<file path="config.mk">
export PLATFORM = asap7
export DESIGN_NAME = control_unit
export DESIGN_NICKNAME = d
export VERILOG_FILES = /design/src/rtl/control_unit.sv
export SDC_FILE = /design/constraint.sdc
export NUM_CORES = 1
export LEC_CHECK = 0
export BUFFER_PORTS_ARGS = -buffer_cell BUFx4_ASAP7_75t_R
export CORE_MARGIN = 2.5
export CORE_UTILIZATION = 35
export CORNER = WC
export CTS_CLUSTER_SIZE = 10
export DETAILED_ROUTE_END_ITERATION = 10
export PLACE_DENSITY = 0.57
export SLEW_MARGIN = 20
export SYNTH_ARGS = -nofsm -noshare
export SYNTH_HDL_FRONTEND = slang
export SYNTH_SLANG_ARGS = --single-unit
export TNS_END_PERCENT = 5
</file>
<file path="constraint.sdc">
# times in ps, capacitances in fF
create_clock -name clk -period 430 [get_ports clk]
set_clock_uncertainty 5 [all_clocks]
set_input_delay 21.5 -clock clk [delete_from_list [all_inputs] [get_ports clk]]
set_output_delay 21.5 -clock clk [all_outputs]
set_load 1 [all_outputs]
</file>
<file path="src/rtl/control_unit.sv">
// control_unit: multi-cycle sequencer for a small 16-bit-instruction CPU.
// Each instruction walks FETCH -> DECODE -> EXEC -> WB; opcode F parks the
// unit in HALT until reset. Every output is a flop, so nothing from the
// inputs reaches an output within the same cycle.
module control_unit (
    input  logic        clk,
    input  logic        reset,
    input  logic        run,
    input  logic [15:0] instr,
    input  logic        flag_z,
    input  logic        flag_c,
    output logic [7:0]  pc,
    output logic [2:0]  in_rx_selector,
    output logic [2:0]  in_ry_selector,
    output logic [2:0]  alu_op,
    output logic        alu_en,
    output logic        reg_write_en,
    output logic [1:0]  reg_in_sel,
    output logic [7:0]  imm,
    output logic        port_out_en,
    output logic        halted
);

    typedef enum logic [2:0] {
        FETCH,
        DECODE,
        EXEC,
        WB,
        HALT
    } state_t;

    localparam logic [3:0] OP_LDI  = 4'h8;
    localparam logic [3:0] OP_IN   = 4'h9;
    localparam logic [3:0] OP_OUT  = 4'hA;
    localparam logic [3:0] OP_JMP  = 4'hB;
    localparam logic [3:0] OP_JZ   = 4'hC;
    localparam logic [3:0] OP_JC   = 4'hD;
    localparam logic [3:0] OP_HALT = 4'hF;

    localparam logic [1:0] SEL_ALU  = 2'd0;
    localparam logic [1:0] SEL_IMM  = 2'd1;
    localparam logic [1:0] SEL_PORT = 2'd2;

    state_t      state, state_n;
    logic [15:0] ir, ir_n;
    logic        jumped, jumped_n;
    logic [7:0]  pc_n;
    logic [2:0]  rx_n, ry_n, alu_op_n;
    logic [7:0]  imm_n;
    logic [1:0]  reg_in_sel_n;
    logic        alu_en_n, reg_write_en_n, port_out_en_n, halted_n;

    logic [3:0]  opcode;
    logic        is_alu;
    logic        take_jump;

    assign opcode    = ir[15:12];
    assign is_alu    = (opcode != 4'h0) && !opcode[3];
    assign take_jump = (opcode == OP_JMP) ||
                       ((opcode == OP_JZ) && flag_z) ||
                       ((opcode == OP_JC) && flag_c);

    // State register.
    always_ff @(posedge clk) begin
        if (reset) state <= FETCH;
        else       state <= state_n;
    end

    // Next state and next values of every registered output; strobes default low.
    always_comb begin
        state_n        = state;
        ir_n           = ir;
        jumped_n       = jumped;
        pc_n           = pc;
        rx_n           = in_rx_selector;
        ry_n           = in_ry_selector;
        imm_n          = imm;
        alu_op_n       = alu_op;
        reg_in_sel_n   = reg_in_sel;
        alu_en_n       = 1'b0;
        reg_write_en_n = 1'b0;
        port_out_en_n  = 1'b0;
        halted_n       = halted;

        case (state)
            FETCH: begin
                if (run) begin
                    ir_n     = instr;
                    jumped_n = 1'b0;
                    state_n  = DECODE;
                end
            end
            DECODE: begin
                rx_n  = ir[11:9];
                ry_n  = ir[8:6];
                imm_n = ir[7:0];
                if (opcode == OP_HALT) begin
                    halted_n = 1'b1;
                    state_n  = HALT;
                end else begin
                    // ALU and port strobes are launched here so they are
                    // visible exactly during the EXEC cycle.
                    alu_en_n      = is_alu;
                    if (is_alu) alu_op_n = opcode[2:0];
                    port_out_en_n = (opcode == OP_OUT);
                    state_n       = EXEC;
                end
            end
            EXEC: begin
                if (take_jump) begin
                    pc_n     = imm;
                    jumped_n = 1'b1;
                end
                if (is_alu) begin
                    reg_write_en_n = 1'b1;
                    reg_in_sel_n   = SEL_ALU;
                end else if (opcode == OP_LDI) begin
                    reg_write_en_n = 1'b1;
                    reg_in_sel_n   = SEL_IMM;
                end else if (opcode == OP_IN) begin
                    reg_write_en_n = 1'b1;
                    reg_in_sel_n   = SEL_PORT;
                end
                state_n = WB;
            end
            WB: begin
                if (!jumped) pc_n = pc + 8'd1;
                state_n = FETCH;
            end
            HALT: begin
                halted_n = 1'b1;
            end
            default: begin
                state_n = FETCH;
            end
        endcase
    end

    // Datapath and output registers.
    always_ff @(posedge clk) begin
        if (reset) begin
            ir             <= '0;
            jumped         <= 1'b0;
            pc             <= '0;
            in_rx_selector <= '0;
            in_ry_selector <= '0;
            imm            <= '0;
            alu_op         <= '0;
            reg_in_sel     <= '0;
            alu_en         <= 1'b0;
            reg_write_en   <= 1'b0;
            port_out_en    <= 1'b0;
            halted         <= 1'b0;
        end else begin
            ir             <= ir_n;
            jumped         <= jumped_n;
            pc             <= pc_n;
            in_rx_selector <= rx_n;
            in_ry_selector <= ry_n;
            imm            <= imm_n;
            alu_op         <= alu_op_n;
            reg_in_sel     <= reg_in_sel_n;
            alu_en         <= alu_en_n;
            reg_write_en   <= reg_write_en_n;
            port_out_en    <= port_out_en_n;
            halted         <= halted_n;
        end
    end

endmodule

</file>
## Yosys cells after proc, flatten, opt, wreduce, memory -nomap -nowiden

Cells that the tools add are included.

| storage, ports and cells | value |
|---|---|
| flip-flop bits (word level) | 51 |
| input port bits | 21 |
| output and inout port bits | 31 |
| logic and storage cells | 71 |

| cells by class | value |
|---|---|
| add/subtract/negate cells | 1 |
| equality and inequality tests | 15 |
| mux-type cells | 17 |
| bitwise gates (word level) | 4 |
| reduce and logical (&&, ||, !) cells | 21 |

Operators by type and width:

| operator | count |
|---|---|
| 4-bit equality test, second input constant | 7 |
| 8-bit two-way mux | 2 |
| 8-bit case mux with 2 select lines | 1 |
| 3-bit case mux with 4 select lines | 1 |
| 3-bit AND reduction | 3 |
| 8-bit by 1-bit adder with 8-bit output, second input constant | 1 |
| 2-bit inequality test, second input constant | 4 |
| 2-bit AND reduction | 4 |
| 3-bit by 2-bit equality test with 1-bit output, second input constant | 2 |
| 1-bit two-way mux | 6 |
| 2-bit two-way mux | 3 |
| 3-bit two-way mux | 2 |
| 2-bit nonzero test | 3 |
| 1-bit NOT | 4 |
| 1-bit case mux with 2 select lines | 2 |
| 4-bit nonzero test | 1 |
| 3-bit by 1-bit equality test with 1-bit output, second input constant | 1 |
| 3-bit equality test, second input constant | 1 |
| 1-bit logical AND | 3 |
| 3-bit logical NOT | 1 |
| 3-bit nonzero test | 1 |
| 3-bit OR reduction | 1 |
| 1-bit logical OR | 2 |
| 2-bit OR reduction | 1 |
| 1-bit logical NOT | 1 |

## Depth between registers and ports, before layout

Gate-level depths: netlist (run 1).

| logic depth | value |
|---|---|
| depth in word-level cells | 6 |
| depth in mapped cells | 8 |
| gate-level depth less buffers | 5 |

## Worst setup path after synthesis (run 1)

No wires, ideal clock.

| path | value |
|---|---|
| kind | flip-flop to flip-flop |
| start | reg pc[3] |
| end | reg pc[7] |
| library setup time | 27.3 ps |
| arrival time | 361.8 ps |
| data required time | 397.7 ps |
| slack | 35.8 ps |
| cell stages (with the launch flop) | 7 |
| buffers on the path | 1 |
| clock period less this slack | 394.2 ps |
| cells stage by stage | DFFHQNx1 > OR5x1 > OR3x1 > OR3x1 > OAI21x1 > AO32x1 > BUFx3 |

| on the way | value |
|---|---|
| word-level cells in the longest chain between the ends | 3 |

Ends and longest elaborated chain:

| item | RTL line | source |
|---|---|---|
| from (decl) | 12 | `output logic [7:0] pc,` |
| from (signal assigned) | 157 | `pc <= pc_n;` |
| 8-bit by 1-bit adder with 8-bit output | 127 | `if (!jumped) pc_n = pc + 8'd1;` |
| 8-bit two-way mux | 127 |  |
| 8-bit case mux with 2 select lines | 85 | `case (state)` |

Every way passes these cells. The select of a mux whose other input is x is not followed.
A chain may end at the register's enable or synchronous reset.

## Final worst setup path (run 1)

| path | value |
|---|---|
| start | reg state[0] |
| end | reg imm[1] |

| on the way | value |
|---|---|
| word-level cells in the longest chain between the ends | 1 |

Ends and longest elaborated chain:

| item | RTL line | source |
|---|---|---|
| from (decl) | 44 | `state_t state, state_n;` |
| from (signal assigned) | 66 | `else state <= state_n;` |
| 3-bit by 1-bit equality test with 1-bit output | 85 |  |
| to (signal assigned) | 160 | `imm <= imm_n;` |
| to (decl) | 19 | `output logic [7:0] imm,` |

Every way passes these cells.

==> results of run 1 <==
logic make-up after synthesis:
group,share of synthesized area (%)
compound gates,24.5
buf+inv,16.5
flops,39.7
simple gates,19.3
routing by layer:
metal / part of all wire, % / vias up / track usage (%) / wire length, um
M7: 0 / - / 0 / 0
M6: 0 / 0 / 0 / 0
M5: 4.7 / 0 / 1.31 / 35
M4: 11 / 32 / 2.13 / 80
M3: 46 / 122 / 7.27 / 344
M2: 39 / 1362 / 8.34 / 290
M1: - / 1051 / - / -
report_power, final:
part,total (uW),switching [uW],internal (uW)
Clock,67.2,35.3,31.8
Sequential,122,5.67,116
Combinational,50.5,22.3,27.8
registers in the layout, summed over array words and instances, names as in the netlist:
name / count
ir: 16
pc: 8
imm: 6
alu_op: 3
in_rx_selector: 3
in_ry_selector: 3
state: 3
reg_in_sel: 2
alu_en: 1
halted: 1
jumped: 1
port_out_en: 1
reg_write_en: 1
placed cells by master (no fill, tap or decap), types with 2 or more instances in the layout:
cell,netlist,routed
AND3x1,8,8
BUFx4,0,51
AOI21x1,4,4
OR5x1,2,2
NAND2x1,31,31
AOI221x1,3,3
OAI21x1,5,5
INVx2,2,2
NOR2x1,9,9
OA21x2,4,4
OA211x2,32,32
AO21x1,10,10
INVx1,38,38
OR3x1,9,9
DFFHQNx1,49,49
AND2x2,2,2
OR4x1,5,5
AO32x1,5,5
AO221x1,8,8
BUFx2,42,45
BUFx3,11,3
OR2x2,3,3
area by class of cell:
| type | instances | area (sq um) |
|---|---|---|
| Fill cell | 519 | 54.3 |
| Clock inverter | 1 | 0.0729 |
| Tap cell | 72 | 2.10 |
| Inverter | 40 | 1.78 |
| Sequential cell | 49 | 14.3 |
| Timing Repair Buffer | 94 | 8.38 |
| Multi-Input combinational cell | 148 | 15.7 |
| Clock buffer | 7 | 0.919 |
final timing paths:
| path | startpoint | endpoint | slack, ps | cells past startpoint |
|---|---|---|---|---|
| max reg2reg | state[0] | imm[1] | 16 | 4 |
| min reg2reg | halted | halted | 73 | 1 |
| min | instr[12] | ir[12] | 5 | 3 |
| max | state[0] | imm[1] | 16 | 4 |
timing repair:
item                      4_1_cts  5_1_grt
resized for setup               0        0
hold buffers                   26        7
hold endpoints to repair       29       11
metrics by stage:
step / area, sq um / cells / utilization (%) / hold WS [ps] / power (uW)
floorplan: 36.0 / 291 / - / 55.6 / 166
global placement: 39.9 / 370 / 40.9 / 67.7 / 173
detailed placement: 39.9 / 370 / 40.9 / 66.7 / 173
CTS: 42.8 / 404 / 43.8 / 1.04 / 240
global route: 43.3 / 411 / 44.3 / 0.478 / 247
finish: 43.3 / 411 / 44.3 / 5.05 / 240
worst max-delay path: stages, from the launching register on:
cell      delay, ps
DFFHQNx1        138
INVx2            63
AND3x1           55
BUFx3            66
OA211x2          59
==> impl_metrics.py, run 1 <==
metrics = {
    "run_status": {
        "status": "complete, no violations",
    },
    "clocking": {
        "clockRootBuffer": "BUFx2",
        "clk_latency_ps": 87,
        "htreeDepth": 2,
        "cts.sink_count": 49,
        "cts_setup_buffers": 0,
        "clk_pin_slew_ps": 71,
        "cts_tree": "done",
        "clockBufferDepth": 2,
        "cts_buffers": 5,
    },
    "route": {
        "drtAntennaViolNets": 0,
        "routedWlPerCell_um": 1.83,
        "drtIter0Drc": 108,
        "dr_total_vias": 2567,
        "dr.pass1.iters": 4,
        "drt-vias-per-instance": 6.25,
        "routed_wirelength_um": 751,
        "drc": 0,
    },
    "critical_path": {
        "startpoint_type": "flop",
        "critPathCaptureType": "flop",
        "worstSetupPathType": "reg -> reg",
        "cp.required_ps": 491,
        "crit_arrival_ps": 476,
        "critPathMaxFanout": 24,
    },
    "layout": {
        "nets": 359,
        "area_growth_pct": 20.4,
        "diodes": 0,
        "drive_gt1_share_pct": 44.2,
    },
    "place": {
        "dp_slack_ps": 32.1,
        "place_congestion": 0.538,
        "io_buffer_count": 51,
        "dpl.hpwl_um": 551,
    },
    "sta": {
        "fmax_ghz": 2.41,
        "hold_violations": 0,
        "slew_violations": 0,
        "period_minus_slack_ps": 414,
        "fin_tns_setup_ps": 0,
        "setup_viol": 0,
        "grt_setup_unrepaired": "false",
        "max_slew.worst_pin.slew_ps": 180,
        "fin_ws_ps": 15.6,
        "period_share_pct": 96.4,
        "slew_headroom_pct": 43.7,
    },
    "floorplan": {
        "placeableCoreArea_sq_um": 97.6,
        "floorplan.initialDensity_pct": 36.8,
        "placementRows": 36,
        "die_h_um": 15.1,
        "dieArea_sq_um": 229,
        "die_w_um": 15.1,
        "ios": 52,
    },
    "grt": {
        "grt_overflow_total": 0,
        "first_global_vias": 2343,
        "grt.total_usage_pct": 3.90,
        "grt_max_degree": 29,
        "grt_pass1_wl_mm": 1.17,
    },
    "yosys": {
        "netlist_instances": 291,
        "synth.most_common_cell": "DFFHQNx1",
        "synth_ff_type": "DFFHQNx1",
        "avgSynthCellArea_sq_um": 0.124,
        "syn_nets": 312,
        "synth_top_area_share_pct": 39.7,
        "ys_top_cells_by_area": "DFFHQNx1 40%, OA211x2 10%, BUFx2 8.5%",
        "ys_seq_area_share_pct": 39.7,
        "synth_area_leader_cell": "DFFHQNx1",
        "yosysWarnings": 1,
        "ys_types": 30,
        "async_reset_ff_share_pct": 0,
        "ys_seq_elements": 49,
        "synth_common_cells": "49 x DFFHQNx1, 42 x BUFx2, 38 x INVx1",
        "synth_area_sq_um": 36.0,
    },
    "pwr": {
        "powerDensity_nw_per_um2": 5540,
        "worst_ir_drop_vdd_uv": 1590,
        "p_leak_uw": 0.571,
    },
    "min_path": {
        "holdCritPathClass": "in -> reg",
    },
    "flow_run": {
        "drv_cap": 0,
    },
}
No activity file was read; power rests on OpenSTA's default activity.
==> inputs of run 2 (changes only) <==
--- a/config.mk
+++ b/config.mk
@@ -5,13 +5,13 @@
 export SDC_FILE = /design/constraint.sdc
 export NUM_CORES = 1
 export LEC_CHECK = 0
-export BUFFER_PORTS_ARGS = -buffer_cell BUFx4_ASAP7_75t_R
 export CORE_MARGIN = 2.5
 export CORE_UTILIZATION = 35
 export CORNER = WC
 export CTS_CLUSTER_SIZE = 10
 export DETAILED_ROUTE_END_ITERATION = 10
-export PLACE_DENSITY = 0.57
+export DONT_BUFFER_PORTS = 1
+export PLACE_DENSITY = 0.52
 export SLEW_MARGIN = 20
 export SYNTH_ARGS = -nofsm -noshare
 export SYNTH_HDL_FRONTEND = slang
==> run 2 against run 1 <==
Compared with the run above: power down 10%; critical path type unchanged; worst setup slack better by 4.8 ps; non-clock buffer count fell by 26; sequential cell count unchanged; hold slack improved by 17 ps; die area is the same.
==> impl_metrics.py, run 2 (synthesized netlist as in run 1, its figures left out) <==
metrics = {
    "run_status": {
        "status": "complete, no violations",
    },
    "floorplan": {
        "floorplan.initialDensity_pct": 36.8,
        "die_h_um": 15.1,
        "die_w_um": 15.1,
        "placementRows": 36,
        "dieArea_sq_um": 229,
        "ios": 52,
        "placeableCoreArea_sq_um": 97.6,
    },
    "sta": {
        "fmax_ghz": 2.44,
        "holdWs_ps": 22.1,
        "max_slew.worst_pin.slew_ps": 200,
        "slew_violations": 0,
        "period_share_pct": 95.3,
        "hold_violations": 0,
        "period_minus_slack_ps": 410,
        "slew_headroom_pct": 37.6,
        "grt_setup_unrepaired": "false",
        "setup_viol": 0,
        "fin_tns_setup_ps": 0,
    },
    "route": {
        "drtAntennaViolNets": 0,
        "drt-vias-per-instance": 6.38,
        "dr.pass1.iters": 3,
        "routed-wl-m4_um": 76,
        "routedWlPerCell_um": 1.96,
        "m3_length_um": 345,
        "m2Wirelength_um": 296,
        "drc": 0,
        "dr_total_vias": 2455,
        "routed_wirelength_um": 756,
        "drtIter0Drc": 53,
    },
    "critical_path": {
        "critPathBufInv": 1,
        "critPathTopFamily": "simple AND/OR/NAND/NOR gates",
        "critPathCaptureType": "flop",
        "worstSetupPathType": "reg -> reg",
        "critPathMaxFanout": 28,
        "slowest_delay_ps": 124,
        "crit_chain": "AND3x2 > NAND2x2 > NAND2x1 > OA211x2 > BUFx2",
        "cp.required_ps": 492,
        "crit_path_top_delay_cell": "DFFHQNx1",
        "crit_arrival_ps": 472,
        "startpoint_type": "flop",
    },
    "layout": {
        "utilization_pct": 40.6,
        "area_growth_pct": 10.2,
        "nets": 333,
        "mostFrequentLayoutCells": "71 x BUFx2, 49 x DFFHQNx1, 37 x INVx1, 32 x OA211x2, 31 x NAND2x1",
        "drive_gt1_share_pct": 39.9,
        "final_common_cell": "BUFx2",
        "largest_reg_flops": 16,
        "largestRegisters": "ir x16, pc x8, imm x6",
        "diodes": 0,
        "top_register": "ir",
    },
    "clocking": {
        "htreeDepth": 2,
        "cts.sink_count": 49,
        "cts_buffers": 5,
        "clk_pin_slew_ps": 72,
        "clk_latency_ps": 87,
        "clockBufferDepth": 2,
        "cts_tree": "done",
        "cts_resized": 0,
        "clockRootBuffer": "BUFx2",
    },
    "grt": {
        "grt_overflow_total": 0,
        "grt.total_usage_pct": 3.95,
        "first_global_vias": 2247,
        "grt_max_degree": 43,
        "grt_pass1_wl_mm": 1.17,
    },
    "pwr": {
        "p_leak_uw": 0.456,
        "powerDensity_nw_per_um2": 5450,
        "p_int_uw": 154,
        "p_sw_share_pct": 28.5,
        "p_clk_share_pct": 22.8,
        "worst_ir_drop_vdd_uv": 1350,
        "seqPwrFrac_pct": 56.5,
        "power.switching_uw": 61.5,
        "combPwrFrac_pct": 20.6,
    },
    "flow_run": {
        "drv_cap": 0,
    },
    "min_path": {
        "holdCritPathClass": "in -> reg",
    },
    "place": {
        "dpl.hpwl_um": 531,
        "place_congestion": 0.539,
        "io_buffer_count": 0,
    },
}
[run 2: cell types whose count changed in the layout (fill, tap and decap cells not counted)]
cell	delta
BUFx6f	+1
BUFx3	-1
INVx1	-1
BUFx2	+26
BUFx24	-1
INVx2	+1
BUFx4	-51
[run 2: metrics by stage]
| step | cell area [sq um] | total power (uW) | std cells | setup slack, ps |
|---|---|---|---|---|
| 2_1_floorplan | 36.0 | 166 | 291 | 35.8 |
| 4_1_cts | 39.2 | 218 | 380 | 10.9 |
| 5_1_grt | 39.6 | 224 | 385 | 4.33 |
| 6_report | 39.6 | 216 | 385 | 20.4 |
| 3_5_place_dp | 34.6 | 162 | 317 | 38.8 |
| 3_3_place_gp | 34.6 | 162 | 317 | 43.7 |
[run 2: worst register-to-register path: stages (launching register included)]
cell,delay (ps)
DFFHQNx1,124
AND3x2,78
NAND2x2,71
NAND2x1,40
OA211x2,44
BUFx2,27
[run 2: path summary, 6_finish.rpt]
path,startpoint,to,slack [ps],cells past startpoint
worst max-delay path,state[0],ir[0],20,5
worst min-delay path,instr[5],ir[5],22,4
worst max register to register,state[0],ir[0],20,5
worst min register to register,pc[4],pc[4],94,1
[run 2: layout make-up]
| cell class | instances | area (sq um) |
|---|---|---|
| Multi-Input combinational cell | 148 | 15.7 |
| Inverter | 40 | 1.79 |
| Sequential cell | 49 | 14.3 |
| Timing Repair Buffer | 68 | 5.06 |
| Tap cell | 72 | 2.10 |
| Clock inverter | 1 | 0.0729 |
| Fill cell | 524 | 58.0 |
| Clock buffer | 7 | 0.554 |
[run 2: repair_timing]
item | in CTS | in global routing
hold buffers | 55 | 2
endpoints found under the setup margin | 0 | 12
setup buffers | 0 | 3
hold endpoints to repair | 32 | 3
[run 2: power groups by stage]
stage	combinational, uW	sequential [uW]	clock (uW)
after CTS	44.7	122	50.7
final	44.6	122	49.3
after floorplan	40.3	126	0
after global routing	47.7	123	53.5
after global placement	36.1	126	0
after detailed placement	36.1	126	0
[run 2: layer usage]
metal | part of all wire, % | track usage (%)
M2 | 39 | 8.26
M3 | 46 | 7.41
M4 | 10 | 2.01
M5 | 5.0 | 1.63
M6 | 0 | 0
M7 | 0 | 0
